### src/rtl/uart_frame_parser.sv
// Frame delineator behind the UART receiver: HEADER, LEN, payload, CSUM; payload released only on checksum match.
// Optional inter-byte timeout is enabled by defining UART_FRAME_PARSER_TIMEOUT_EN.
module uart_frame_parser #(
    parameter int         CLOCK_FREQ   = 50_000_000,
    parameter int         BAUD_RATE    = 115_200,
    parameter logic [7:0] HEADER       = 8'h5A,
    parameter int         MAX_LEN      = 16,
    parameter int         TIMEOUT_BITS = 20
) (
    input  logic       clk,
    input  logic       rst_n,
    input  logic [7:0] rx_data,
    input  logic       rx_valid,
    input  logic       rx_err,
    output logic [7:0] out_data,
    output logic       out_valid,
    input  logic       out_ready,
    output logic       out_last,
    output logic       pkt_ok,
    output logic       pkt_err,
    output logic [1:0] err_code,
    output logic [7:0] drop_cnt,
    output logic       busy
);

    localparam int         IDX_W     = (MAX_LEN > 1) ? $clog2(MAX_LEN) : 1;
    localparam int         DEPTH     = 1 << IDX_W;
    localparam logic [7:0] MAX_LEN_B = 8'(MAX_LEN);

    typedef enum logic [2:0] {S_IDLE, S_LEN, S_PAYLOAD, S_CSUM, S_DRAIN} state_t;

    state_t     state;
    logic [7:0] len;
    logic [7:0] idx;
    logic [7:0] rd_idx;
    logic [7:0] sum;
    logic [7:0] pbuf [DEPTH];
    logic       buf_we;
    logic       in_frame;
    logic       tmo_hit;

    generate
        if (MAX_LEN < 1 || MAX_LEN > 255 || BAUD_RATE < 1 || CLOCK_FREQ < BAUD_RATE || TIMEOUT_BITS < 1) begin : g_bad_cfg
            $error("uart_frame_parser: invalid parameter set");
        end
    endgenerate

    assign in_frame = (state == S_LEN) || (state == S_PAYLOAD) || (state == S_CSUM);
    assign busy     = (state != S_IDLE);
    assign buf_we   = (state == S_PAYLOAD) && rx_valid && !rx_err;

`ifdef UART_FRAME_PARSER_TIMEOUT_EN
    localparam int TMO_LIMIT = TIMEOUT_BITS * (CLOCK_FREQ / BAUD_RATE);
    logic [31:0] tmo_cnt;

    // Counts silent cycles inside a frame; any received byte restarts the window.
    always_ff @(posedge clk or negedge rst_n) begin
        if (!rst_n) begin
            tmo_cnt <= '0;
        end else if (!in_frame || rx_valid) begin
            tmo_cnt <= '0;
        end else begin
            tmo_cnt <= tmo_cnt + 32'd1;
        end
    end

    assign tmo_hit = in_frame && (tmo_cnt == 32'(TMO_LIMIT - 1));
`else
    assign tmo_hit = 1'b0;
`endif

    // Payload storage carries no reset; its contents only matter after a full frame has been written.
    always_ff @(posedge clk) begin
        if (buf_we) begin
            pbuf[idx[IDX_W-1:0]] <= rx_data;
        end
    end

    always_ff @(posedge clk or negedge rst_n) begin
        if (!rst_n) begin
            state     <= S_IDLE;
            len       <= '0;
            idx       <= '0;
            rd_idx    <= '0;
            sum       <= '0;
            out_data  <= '0;
            out_valid <= 1'b0;
            out_last  <= 1'b0;
            pkt_ok    <= 1'b0;
            pkt_err   <= 1'b0;
            err_code  <= '0;
            drop_cnt  <= '0;
        end else begin
            pkt_ok  <= 1'b0;
            pkt_err <= 1'b0;
            case (state)
                S_IDLE: begin
                    if (rx_valid && !rx_err && rx_data == HEADER) begin
                        state <= S_LEN;
                    end
                end

                S_LEN: begin
                    if (rx_valid) begin
                        if (rx_err) begin
                            pkt_err  <= 1'b1;
                            err_code <= 2'd2;
                            state    <= S_IDLE;
                        end else if (rx_data > MAX_LEN_B) begin
                            pkt_err  <= 1'b1;
                            err_code <= 2'd1;
                            state    <= S_IDLE;
                        end else begin
                            len   <= rx_data;
                            sum   <= rx_data;
                            idx   <= '0;
                            state <= (rx_data == 8'd0) ? S_CSUM : S_PAYLOAD;
                        end
                    end else if (tmo_hit) begin
                        pkt_err  <= 1'b1;
                        err_code <= 2'd3;
                        state    <= S_IDLE;
                    end
                end

                S_PAYLOAD: begin
                    if (rx_valid) begin
                        if (rx_err) begin
                            pkt_err  <= 1'b1;
                            err_code <= 2'd2;
                            state    <= S_IDLE;
                        end else begin
                            sum <= sum + rx_data;
                            if (idx == len - 8'd1) begin
                                state <= S_CSUM;
                            end else begin
                                idx <= idx + 8'd1;
                            end
                        end
                    end else if (tmo_hit) begin
                        pkt_err  <= 1'b1;
                        err_code <= 2'd3;
                        state    <= S_IDLE;
                    end
                end

                S_CSUM: begin
                    if (rx_valid) begin
                        if (rx_err) begin
                            pkt_err  <= 1'b1;
                            err_code <= 2'd2;
                            state    <= S_IDLE;
                        end else if (rx_data == sum) begin
                            pkt_ok <= 1'b1;
                            if (len != 8'd0) begin
                                // First byte is presented together with the pkt_ok pulse.
                                state     <= S_DRAIN;
                                out_valid <= 1'b1;
                                out_data  <= pbuf[0];
                                out_last  <= (len == 8'd1);
                                rd_idx    <= 8'd1;
                            end else begin
                                state <= S_IDLE;
                            end
                        end else begin
                            pkt_err  <= 1'b1;
                            err_code <= 2'd0;
                            state    <= S_IDLE;
                        end
                    end else if (tmo_hit) begin
                        pkt_err  <= 1'b1;
                        err_code <= 2'd3;
                        state    <= S_IDLE;
                    end
                end

                S_DRAIN: begin
                    if (rx_valid && drop_cnt != 8'hFF) begin
                        drop_cnt <= drop_cnt + 8'd1;
                    end
                    if (out_valid && out_ready) begin
                        if (out_last) begin
                            out_valid <= 1'b0;
                            out_last  <= 1'b0;
                            state     <= S_IDLE;
                        end else begin
                            out_data <= pbuf[rd_idx[IDX_W-1:0]];
                            out_last <= (rd_idx == len - 8'd1);
                            rd_idx   <= rd_idx + 8'd1;
                        end
                    end
                end

                default: state <= S_IDLE;
            endcase
        end
    end

endmodule

### config.mk
export PLATFORM = ihp-sg13g2
export DESIGN_NAME = uart_frame_parser
export DESIGN_NICKNAME = d
export VERILOG_FILES = /design/src/rtl/uart_frame_parser.sv
export SDC_FILE = /design/constraint.sdc
export NUM_CORES = 1
export LEC_CHECK = 0
export BUFFER_PORTS_ARGS = -buffer_cell sg13g2_buf_2
export CAP_MARGIN = 15
export CORE_MARGIN = 18
export CORE_UTILIZATION = 40
export CTS_BUF_LIST = sg13g2_buf_4 sg13g2_buf_8 sg13g2_buf_16
export DETAILED_ROUTE_END_ITERATION = 6
export PLACE_DENSITY_LB_ADDON = 0.08
export SYNTH_ARGS = -nofsm -noshare
export SYNTH_HDL_FRONTEND = slang
export SYNTH_SLANG_ARGS = --single-unit
export TNS_END_PERCENT = 5
### constraint.sdc
create_clock -name clk -period 2.1 [get_ports clk]
set_clock_uncertainty 0.05 [all_clocks]
set_input_delay 0.21 -clock clk [delete_from_list [all_inputs] [get_ports clk]]
set_output_delay 0.21 -clock clk [all_outputs]
set_load 0.05 [all_outputs]
## After elaboration in Yosys (flattened, before gate mapping)

Memories as Yosys holds them, arrays and structs flattened.
Cells that the tools add are included.

- Flip-flop bits (word level): 57
- RAM bits: 128
- Output and inout port bits: 23
- Memories: 1
- Input port bits: 13
- Logic and storage cells: 152

Memories:

| name | words | bits a word | read ports | clocked after memory_dff | wr ports | line | text |
|---|---|---|---|---|---|---|---|
| pbuf | 16 | 8 | 2 | 0 | 1 | 37 | `logic [7:0] pbuf [DEPTH];` |

- Mux-type cells: 80
- Eq/ne operators: 28
- Magnitude comparators: 1
- $add $sub $neg: 5
- Bitwise operators: 2
- Reduce and logical (&&, ||, !) cells: 23

Operator list:

| cell | number |
|---|---|
| $mux W8 | 23 |
| $pmux W8 S2 | 4 |
| $reduce_and A7 Y1 | 5 |
| $mux W3 | 11 |
| $mux W1 | 27 |
| $ne A2 B2 Y1 const B | 13 |
| $add A8 B1 Y8 const B | 3 |
| $eq A8 B8 Y1 | 3 |
| $mux W2 | 10 |
| $pmux W3 S5 | 1 |
| $reduce_and A6 Y1 | 2 |
| $add A8 B8 Y8 | 1 |
| $eq A8 B1 Y1 const B | 1 |
| $eq A8 B7 Y1 const B | 1 |
| $gt A8 B5 Y1 const B | 1 |
| $logic_not A8 Y1 | 1 |
| $ne A8 B8 Y1 const B | 1 |
| $reduce_bool A8 Y1 | 1 |
| $sub A8 B1 Y8 const B | 1 |
| $eq A3 B2 Y1 const B | 2 |
| $logic_and A1 B1 Y1 | 6 |
| $ne A3 B2 Y1 const B | 2 |
| $pmux W2 S3 | 1 |
| $reduce_bool A3 Y1 | 2 |
| 12 further kinds | 16 |

## Logic depth before layout (Yosys ltp)

Gate-level depths: netlist of the first run.

- Depth in word-level cells: 6
- Depth in mapped cells: 10
- Mapped depth without buffers: 7

## Least setup slack after synthesis of the first run

OpenSTA, ideal clock, no wires.

- Path kind: register -> register
- Start: reg len[1]
- End: reg idx[2]
- Stages on the path, launching flop included: 10
- Arrival time: 1.322 ns
- Data required time: 1.921 ns
- Buffers on the path: 2
- Clock period less this slack: 1.501 ns
- Setup slack: 0.599 ns
- Cell sequence: dfrbpq_1 buf_16 or4_1 buf_4 xor2_1 nand3_1 a221oi_1 nand2_2 a21o_1 a22oi_1

- Word-level cells in the longest chain between the ends: 4

RTL lines:

| what | line | text |
|---|---|---|
| start, declared | 33 | `logic [7:0] len;` |
| start signal, assigned | 114 | `len <= rx_data;` |
| $sub A8 B1 Y8 | 134 | `if (idx == len - 8'd1) begin` |
| $eq A8 B8 Y1 | 134 |  |
| $ne A2 B2 Y1 (no line) | n/a |  |
| $reduce_and A7 Y1 (no line) | n/a |  |
| end signal, assigned | 137 | `idx <= idx + 8'd1;` |
| end, declared | 34 | `logic [7:0] idx;` |

Every way passes these cells.
A chain may end at the register's enable or synchronous reset.

## Final worst setup path of the first run

- Start: reg state[2]
- End: mem pbuf[10][5]

- Word-level cells in the longest chain between the ends: 5

RTL lines:

| what | line | text |
|---|---|---|
| start, declared | 32 | `state_t state;` |
| start signal, assigned | 117 | `state <= (rx_data == 8'd0) ? S_CSUM : S_PAYLOAD;` |
| $eq A3 B2 Y1 | 50 | `assign buf_we = (state == S_PAYLOAD) && rx_valid && !rx_err;` |
| $logic_and A1 B1 Y1 (2 in series) | 50 |  |
| $mux W1 | 74 | `if (buf_we) begin` |
| $mux W1 (implied by the code) | 75 | `pbuf[idx[IDX_W-1:0]] <= rx_data;` |
| end, declared | 37 |  |

Every way passes these cells.

==> results of run 1 <==
-- worst min-delay path: stages --
cell,delay (ns)
buf_2,0.08
nor3_1,0.05
a21oi_1,0.04
-- area by class of cell --
| cell class | count | area (sq um) | area share, % |
|---|---|---|---|
| Tie cell | 128 | 929 | 4.59 |
| Inverter | 27 | 147 | 0.726 |
| Clock buffer | 49 | 1500 | 7.43 |
| Sequential cell | 185 | 9060 | 44.8 |
| Timing Repair Buffer | 128 | 1050 | 5.16 |
| Multi-Input combinational cell | 607 | 7520 | 37.1 |
| Clock inverter | 7 | 38.1 | 0.188 |
-- routing by layer --
metal   GRT usage (%)  wire length, um  vias up
Metal1              -                -     3676
Metal2           16.3            16300     3134
Metal3           13.4            16600       42
Metal4              0              109        4
Metal5              0                9        -
-- worst max-delay path by stage --
stage	end	slack [ns]	startpoint
finish	pbuf[10][5]$_DFFE_PP_	0.31	state[2]$_DFFE_PN0P_
global route	pbuf[14][6]$_DFFE_PP_	0.13	state[2]$_DFFE_PN0P_
CTS	pbuf[1][5]$_DFFE_PP_	0.30	state[2]$_DFFE_PN0P_
detailed placement	out_data[5]$_DFFE_PN0P_	0.30	rx_data[6]
global placement	pbuf[5][1]$_DFFE_PP_	0.32	state[2]$_DFFE_PN0P_
floorplan	idx[2]$_DFFE_PN0P_	0.60	len[1]$_DFFE_PN0P_
-- layout by cell type, fill, tap and decap left out, types with 2 or more instances in the layout --
| cell type | instances |
|---|---|
| dfrbpq_1 | 185 |
| tiehi | 128 |
| mux2_1 | 109 |
| nand2_1 | 103 |
| o21ai_1 | 94 |
| buf_1 | 80 |
| buf_2 | 43 |
| inv_1 | 34 |
| buf_8 | 33 |
| nor2_1 | 30 |
| a21oi_1 | 29 |
| xnor2_1 | 28 |
| mux4_1 | 26 |
| nand3_1 | 24 |
| and2_1 | 20 |
| nand4_1 | 20 |
| nand2b_1 | 19 |
| buf_16 | 16 |
| a221oi_1 | 14 |
| nor3_1 | 12 |
| nor4_1 | 10 |
| a22oi_1 | 9 |
| a21o_1 | 9 |
| nor2b_1 | 8 |
| and3_1 | 8 |
| xor2_1 | 7 |
| or2_1 | 7 |
| or3_1 | 5 |
| or4_1 | 4 |
| buf_4 | 4 |
| nand2_2 | 3 |
| nor4_2 | 2 |
| nor3_2 | 2 |
| nand3b_1 | 2 |
-- cells by family (layout without fill, tap and decap cells) --
| logic type | count (synthesis) | after routing |
|---|---|---|
| simple gates | 282 | 282 |
| compound gates | 155 | 155 |
| buf+inv | 115 | 211 |
| flops | 185 | 185 |
| other cells | 1 | 128 |
| mux | 135 | 135 |
| xor+xnor | 35 | 35 |
-- timing repair --
item / in CTS / in global routing
setup buffers: 0 / 0
hold buffers: 1 / 0
endpoints found under the hold margin: 1 / 0
-- sequential cells by signal, summed over array words and instances, names as in the netlist --
name	count
err_code	2
drop_cnt	8
out_last	1
sum	8
pbuf	128
out_data	8
pkt_ok	1
pkt_err	1
len	8
out_valid	1
idx	8
rd_idx	8
state	3
-- through the flow --
stage          instance area (sq um)  hold slack [ns]  utilization (%)
6_report                       20200           0.0204             46.5
5_1_grt                        20200           0.0188             46.5
4_1_cts                        20200          0.00301             46.5
3_5_place_dp                   18700            0.225             42.9
3_3_place_gp                   18700            0.221             42.9
2_1_floorplan                  18500            0.212                -
-- power groups by stage --
stage	Sequential, uW	Combinational, uW	Clock, uW
after floorplan	5160	778	0
after global placement	5200	912	0
after detailed placement	5200	906	0
after CTS	5150	912	3460
after global routing	5170	1030	3600
final	5150	915	3430
==> flow_summary.ini, run 1 <==
[status]
outcome = finished with violations
violations = max-fanout violations

[clock_network]
cts-root-buf = buf_8
h-tree-depth = 5
clkLatencyLatePin_ns = 0.37
cts_buffer_depth = 3
cts_tree = built
numCtsBuffers = 49
ctsResizeCount = 0
cts.sinks = 185
clk_pin_slew_ns = 0.03

[yosys]
ys_warn_count = 1
yosys-top-cells-count = 185 x dfrbpq_1, 109 x mux2_1, 103 x nand2_1, 94 x o21ai_1, 58 x buf_1
synth.area.top_cells = dfrbpq_1 52%, mux2_1 11%, mux4_1 5.6%, o21ai_1 4.9%, nand2_1 4.3%
synth.area.mux_share_pct = 16.9
yosysTopAreaCell = dfrbpq_1
ys_ff_latch = 185
synth-xor-area-share_pct = 2.89
syn_area_sq_um = 17600
synthCells = 908
synth_ff_type = dfrbpq_1
yosysSeqAreaShare_pct = 51.6
avgSynthCellArea_sq_um = 19.3
yosysUniqueCellTypes = 37
synth_most_common_cell = dfrbpq_1
synth_top_cell_area_share_pct = 51.6
synth_comb_area_leader = multiplexers
synth-simple-area-share_pct = 14.3
synth-compound-area-share_pct = 8.72

[timing]
slew-limit-headroom_pct = 85.0
finalSetupTns_ns = 0
max_freq_mhz = 557
finalHoldViolCount = 0
finalCriticalPeriod_ns = 1.79
fin_ws_ns = 0.305
tightest_slew_ns = 0.377
setup_violations = 0
drv_fanout = 1
fin_crit_sh_pct = 85.5
grt_setup_unrepaired = false
drv_slew = 0

[floorplan]
start_util_pct = 40.4
die-height_um = 246
num_rows = 55
pin_count = 36
dieArea_sq_um = 60300
tap_cells = 0
die_w_um = 246
core_sq_um = 43500

[critical_path]
cp_max_fo = 7
rr_worst_depth = 8
crit_path_start_kind = register
path_buf_inv = 1
regToRegSetupSlack_ns = 0.31
slowest_stage = nand2_1
path_class = reg2reg
end_kind = register
crit_family = simple AND/OR/NAND/NOR gates
reg2reg_from = state[2]$_DFFE_PN0P_
cp.required_ns = 2.29
timing.rr.end = pbuf[10][5]$_DFFE_PP_
critical_path.most_common_cell = nand2_1
cp.depth = 8
cp_slowest_stage_delay_ns = 0.35
path_cells = nand2b_2, nor3_2, nand2_2, nor3_1, nand2_1, buf_1, nand2_1, o21ai_1
worstPathArrival_ns = 1.99

[power]
power_frac_clock_pct = 36.1
ir_drop_v = 0.00852
intPower_uw = 7650
p_comb_share_pct = 9.6
power_uw = 9490
p_sw_uw = 1840
power.leakage_uw = 1.55
switching_share_pct = 19.4
powerDensity_nw_per_um2 = 469
seq_power_share_pct = 54.3

[drt]
wl_per_cell_um = 29.2
drt_iter0_markers = 250
dr.pass1.iters = 5
via_count = 6856
ant_nets = 0
remaining_drc_errors = 0
wirelength_mm = 33.0
avgViaCountPerCell = 6.06

[finish]
layout.filler_cells = 2589
drive_above_1_share_pct = 9.28
final_nets = 1139
antenna-diode-count = 0
fin_cells = 1131
syn_to_final_growth_pct = 15.2

[worst_hold_path]
holdPathEnd = err_code[1]$_DFFE_PN0P_
hold_path_depth = 3
hp-class = in2reg
hold_start = rx_err

[grt]
grt_usage_pct = 7.36
antenna_found_initial = 0
grt_max_degree = 17
overflow = 0
grt_pass1_wl_mm = 51.4
first_global_vias = 7520

[run]
maxCapViolations = 0

[placement]
portBuffers = 35
dpl.cell_count = 1074
gp_congestion = 0.467
dp_hpwl_mm = 25.1
dp_worst_setup_slack_ns = 0.305
Note: power is estimated with default switching activity, not from simulation.
==> inputs of run 2 (changes only) <==
--- a/config.mk
+++ b/config.mk
@@ -5,12 +5,13 @@
 export SDC_FILE = /design/constraint.sdc
 export NUM_CORES = 1
 export LEC_CHECK = 0
-export BUFFER_PORTS_ARGS = -buffer_cell sg13g2_buf_2
+export BUFFER_PORTS_ARGS = -buffer_cell sg13g2_buf_4
 export CAP_MARGIN = 15
 export CORE_MARGIN = 18
 export CORE_UTILIZATION = 40
 export CTS_BUF_LIST = sg13g2_buf_4 sg13g2_buf_8 sg13g2_buf_16
 export DETAILED_ROUTE_END_ITERATION = 6
+export GPL_TIMING_DRIVEN = 0
 export PLACE_DENSITY_LB_ADDON = 0.08
 export SYNTH_ARGS = -nofsm -noshare
 export SYNTH_HDL_FRONTEND = slang
==> flow_summary.ini, run 2 (synthesized netlist as in run 1, its figures left out) <==
[critical_path]
slowest_stage = a221oi_1
path_cells = buf_1, buf_1, nor2_2, a221oi_1, nand2b_1, nand4_1, o21ai_1, mux2_1
crit_path_start_kind = register
path_class = reg2reg
worstPathArrival_ns = 2.20
cp_max_fo = 8
cp_slowest_stage_delay_ns = 0.45
cp.required_ns = 2.31
crit_family = compound AO/OA/AOI/OAI gates
critical_path.most_common_cell = buf_1
path_buf_inv = 2
end_kind = register

[finish]
layout_commonest_cell = dfrbpq_1
syn_to_final_growth_pct = 19.5
fin_cells = 1191
antenna-diode-count = 0
mostFrequentLayoutCells = 185 x dfrbpq_1, 128 x tiehi, 125 x buf_1
fin_util_pct = 48.3
drive_above_1_share_pct = 10.3
largest_reg_flops = 128
fin_area_sq_um = 21000
final_nets = 1199

[drt]
avgViaCountPerCell = 6.06
ant_nets = 0
wl_per_cell_um = 30.4
dr.pass1.iters = 4
remaining_drc_errors = 0
drt_iter0_markers = 322
via_count = 7216
wirelength_mm = 36.2

[status]
outcome = finished with violations
violations = max-fanout violations

[grt]
grt_pass1_wl_mm = 55.4
first_global_vias = 7827
overflow = 0
antenna_found_initial = 0
grt_max_degree = 17
grt_usage_pct = 8.06

[placement]
place_area_sq_um = 19400
dpl.cell_count = 1134
gp_congestion = 0.458
portBuffers = 29
dp_hpwl_mm = 28.1

[floorplan]
num_rows = 55
tap_cells = 0
die-height_um = 246
pin_count = 36
dieArea_sq_um = 60300
core_sq_um = 43500
die_w_um = 246
start_util_pct = 40.4

[timing]
finalHoldViolCount = 0
setup_violations = 0
max_freq_mhz = 501
finalCriticalPeriod_ns = 1.99
slew-limit-headroom_pct = 81.3
grt_setup_unrepaired = true
finalSetupTns_ns = 0
drv_slew = 0
tightest_slew_ns = 0.469
fin_crit_sh_pct = 95.0
drv_fanout = 1

[clock_network]
numCtsBuffers = 49
clkLatencyLatePin_ns = 0.37
cts.sinks = 185
postCtsSetupRepairBufs = 0
cts-root-buf = buf_8
cts_buffer_depth = 3
cts_tree = built
h-tree-depth = 5
clk_pin_slew_ns = 0.03

[power]
powerDensity_nw_per_um2 = 456
switching_share_pct = 19.0
ir_drop_v = 0.0115
intPower_uw = 7750
p_comb_share_pct = 11.4
power_frac_clock_pct = 35.4
seq_power_share_pct = 53.2
p_sw_uw = 1820
power_uw = 9570
power.leakage_uw = 1.52

[run]
maxCapViolations = 0

[worst_hold_path]
hp-class = in2reg
[run 2: cell count changes in the layout (fill, tap and decap cells not counted), sizes merged]
cell  delta
buf     +60
[run 2: timing repair]
item	in CTS	in global routing
hold buffers	1	0
endpoints found under the setup margin	4	32
gates resized for setup	1	5
endpoints found under the hold margin	1	0
pin swaps	0	3
[run 2: per-stage QoR]
step           hold slack (ns)  setup WS [ns]
3_5_place_dp             0.226         -0.149
4_1_cts                 0.0136         0.0384
5_1_grt                 0.0319        -0.0220
3_3_place_gp             0.221         0.0139
2_1_floorplan            0.212          0.599
6_report                0.0375          0.105
[run 2: final timing paths]
path,start,endpoint,slack (ns),cells past startpoint
min reg2reg,pbuf[8][0]$_DFFE_PP_,pbuf[8][0]$_DFFE_PP_,0.23,2
max,rd_idx[0]$_DFFE_PN0P_,out_data[3]$_DFFE_PN0P_,0.11,8
min,out_ready,out_valid$_DFFE_PN0P_,0.04,4
max in group asynchronous,rst_n,idx[0]$_DFFE_PN0P_,1.22,4
max reg2reg,rd_idx[0]$_DFFE_PN0P_,out_data[3]$_DFFE_PN0P_,0.11,8
min in group asynchronous,rst_n,state[1]$_DFFE_PN0P_,0.17,2
[run 2: power groups by stage]
stage          sequential [uW]  combinational (uW)  clock, uW
3_3_place_gp              5130                1050          0
4_1_cts                   5090                1080       3440
6_report                  5090                1090       3390
2_1_floorplan             5160                 778          0
5_1_grt                   5100                1200       3600
3_5_place_dp              5130                1080          0
[run 2: per-layer routing]
layer | global-route usage (%) | wire, um | vias to the layer above
Metal1 | - | - | 3787
Metal2 | 17.9 | 17700 | 3358
Metal3 | 14.6 | 18000 | 71
Metal4 | 0 | 492 | 0
Metal5 | 0 | 0 | -
[run 2: worst reg2reg max path, stage by stage, from the launching register on]
cell and delay (ns):
dfrbpq_1 0.19, buf_1 0.14, buf_1 0.35, nor2_2 0.28, a221oi_1 0.45, nand2b_1 0.13, nand4_1 0.08, o21ai_1 0.08
mux2_1 0.12
[run 2: cell type report]
type                       count  area [sq um]
buffer                        88           835
tie                          128           929
clock inverter                 7          38.1
multi-input combinational    607          7530
clock buffer                  49          1500
sequential                   185          9060
inverter                      27           147
timing repair buffer         100           951
fill                        2506         22500
==> inputs of run 3 (changes only) <==
--- a/config.mk
+++ b/config.mk
@@ -7,7 +7,6 @@
 export LEC_CHECK = 0
 export BUFFER_PORTS_ARGS = -buffer_cell sg13g2_buf_4
 export CAP_MARGIN = 15
-export CORE_MARGIN = 18
 export CORE_UTILIZATION = 40
 export CTS_BUF_LIST = sg13g2_buf_4 sg13g2_buf_8 sg13g2_buf_16
 export DETAILED_ROUTE_END_ITERATION = 6
==> flow_summary.ini, run 3 (synthesized netlist as in run 1, its figures left out) <==
[status]
outcome = finished with violations
violations = max-fanout violations

[clock_network]
cts_buffer_depth = 3
cts_tree = built
cts.sinks = 185
clkLatencyLatePin_ns = 0.38
numCtsBuffers = 49
h-tree-depth = 5
cts-root-buf = buf_8
clk_pin_slew_ns = 0.03

[critical_path]
crit_path_start_kind = register
cp_max_fo = 8
end_kind = register
critical_path.most_common_cell = buf_1
worstPathArrival_ns = 2.11
cp_slowest_stage_delay_ns = 0.32
path_cells = buf_1, buf_1, nor2_2, a22oi_1, nand2_1, nor2_1, nor4_1, a21oi_1, o21ai_1
timing.rr.end = out_data[2]$_DFFE_PN0P_
rr_worst_depth = 9
cp.required_ns = 2.30
regToRegSetupSlack_ns = 0.18
reg2reg_from = rd_idx[1]$_DFFE_PN0P_
slowest_stage = nor2_2
path_class = reg2reg

[drt]
remaining_drc_errors = 0
via_count = 7187
ant_nets = 0
dr.pass1.iters = 4
wl_per_cell_um = 30.4
wirelength_mm = 36.2
drt_iter0_markers = 338
avgViaCountPerCell = 6.02

[power]
ir_drop_v = 0.0128
power.leakage_uw = 1.52
powerDensity_nw_per_um2 = 456

[grt]
first_global_vias = 7603
antenna_found_initial = 0
grt_usage_pct = 8.26
grt_max_degree = 17
overflow = 0
grt_pass1_wl_mm = 55.1

[timing]
fin_ws_ns = 0.184
finalHoldViolCount = 0
drv_slew = 0
setup_violations = 0
grt_setup_unrepaired = true
finalCriticalPeriod_ns = 1.92
fin_crit_sh_pct = 91.2
tightest_slew_ns = 0.495
slew-limit-headroom_pct = 80.3
max_freq_mhz = 522
drv_fanout = 1

[placement]
dp_worst_setup_slack_ns = -0.111
portBuffers = 29
dp_hpwl_mm = 28.0
dpl.cell_count = 1134
gp_congestion = 0.445

[floorplan]
tap_cells = 0
core_sq_um = 43500
die_w_um = 245
die-height_um = 245
num_rows = 55
dieArea_sq_um = 59800
pin_count = 36
start_util_pct = 40.4

[finish]
mostFrequentLayoutCells = 185 x dfrbpq_1, 128 x tiehi, 123 x buf_1
largest_reg_flops = 128
final_nets = 1201
seq_area_sq_um = 9060
layout_commonest_cell = dfrbpq_1
antenna-diode-count = 0
layout.filler_cells = 2496
syn_to_final_growth_pct = 19.7
drive_above_1_share_pct = 10.7
fin_cells = 1193
multiInputGateArea_sq_um = 7540

[run]
maxCapViolations = 0

[worst_hold_path]
hold_start = out_ready
hp-class = in2reg
hold_path_depth = 4
holdPathEnd = out_valid$_DFFE_PN0P_
[run 3: repair_timing]
action,CTS,global route
endpoints found under the hold margin,1,0
gates resized for setup,3,7
pin swaps,0,5
endpoints found under the setup margin,5,65
hold buffers,1,0
setup buffers,0,2
[run 3: area by class of cell]
class / count / share of cell area, %
Tie cell: 128 / 4.42
Buffer: 88 / 3.98
Timing Repair Buffer: 102 / 4.64
Sequential cell: 185 / 43.1
Inverter: 27 / 0.699
Clock inverter: 7 / 0.181
Clock buffer: 49 / 7.15
Multi-Input combinational cell: 607 / 35.8
[run 3: worst max-delay path by stage]
| stage | depth (start not counted) | end | slack [ns] | from |
|---|---|---|---|---|
| floorplan | 9 | idx[2]$_DFFE_PN0P_ | 0.60 | len[1]$_DFFE_PN0P_ |
| global placement | 7 | out_data[3]$_DFFE_PN0P_ | -0.01 | rd_idx[1]$_DFFE_PN0P_ |
| detailed placement | 8 | out_data[3]$_DFFE_PN0P_ | -0.11 | rd_idx[1]$_DFFE_PN0P_ |
| CTS | 8 | pbuf[0][1]$_DFFE_PP_ | 0.07 | state[2]$_DFFE_PN0P_ |
| global route | 8 | out_data[3]$_DFFE_PN0P_ | -0.03 | rd_idx[1]$_DFFE_PN0P_ |
| finish | 9 | out_data[2]$_DFFE_PN0P_ | 0.18 | rd_idx[1]$_DFFE_PN0P_ |
[run 3: routing by layer]
metal	wire (um)	vias to the layer above	GRT usage, %
Metal1	-	3802	-
Metal2	17800	3295	18.6
Metal3	17900	88	14.8
Metal5	5	-	0
Metal4	543	2	0
[run 3: per-stage QoR]
stage          total power [uW]  hold WS (ns)  area [sq um]  setup TNS [ns]  utilization [%]
2_1_floorplan              5930         0.212         18500               0                -
3_3_place_gp               6180         0.221         18900         -0.0113             43.5
3_5_place_dp               6210         0.226         19400          -0.417             44.6
4_1_cts                    9620     0.0000543         21000               0             48.2
5_1_grt                    9910        0.0291         21000         -0.0273             48.3
6_report                   9590        0.0299         21000               0             48.3
[run 3: power breakdown]
group,internal (uW),switching [uW]
registers,5020,70.4
clock network,2270,1130
logic,458,632
total,7750,1840
[run 3: worst max-delay path: cells and delay by family (launching register included)]
kind            cells  cell delay, ns
simple gates        4            0.67
flops               1            0.19
buf+inv             2            0.42
compound gates      3            0.45
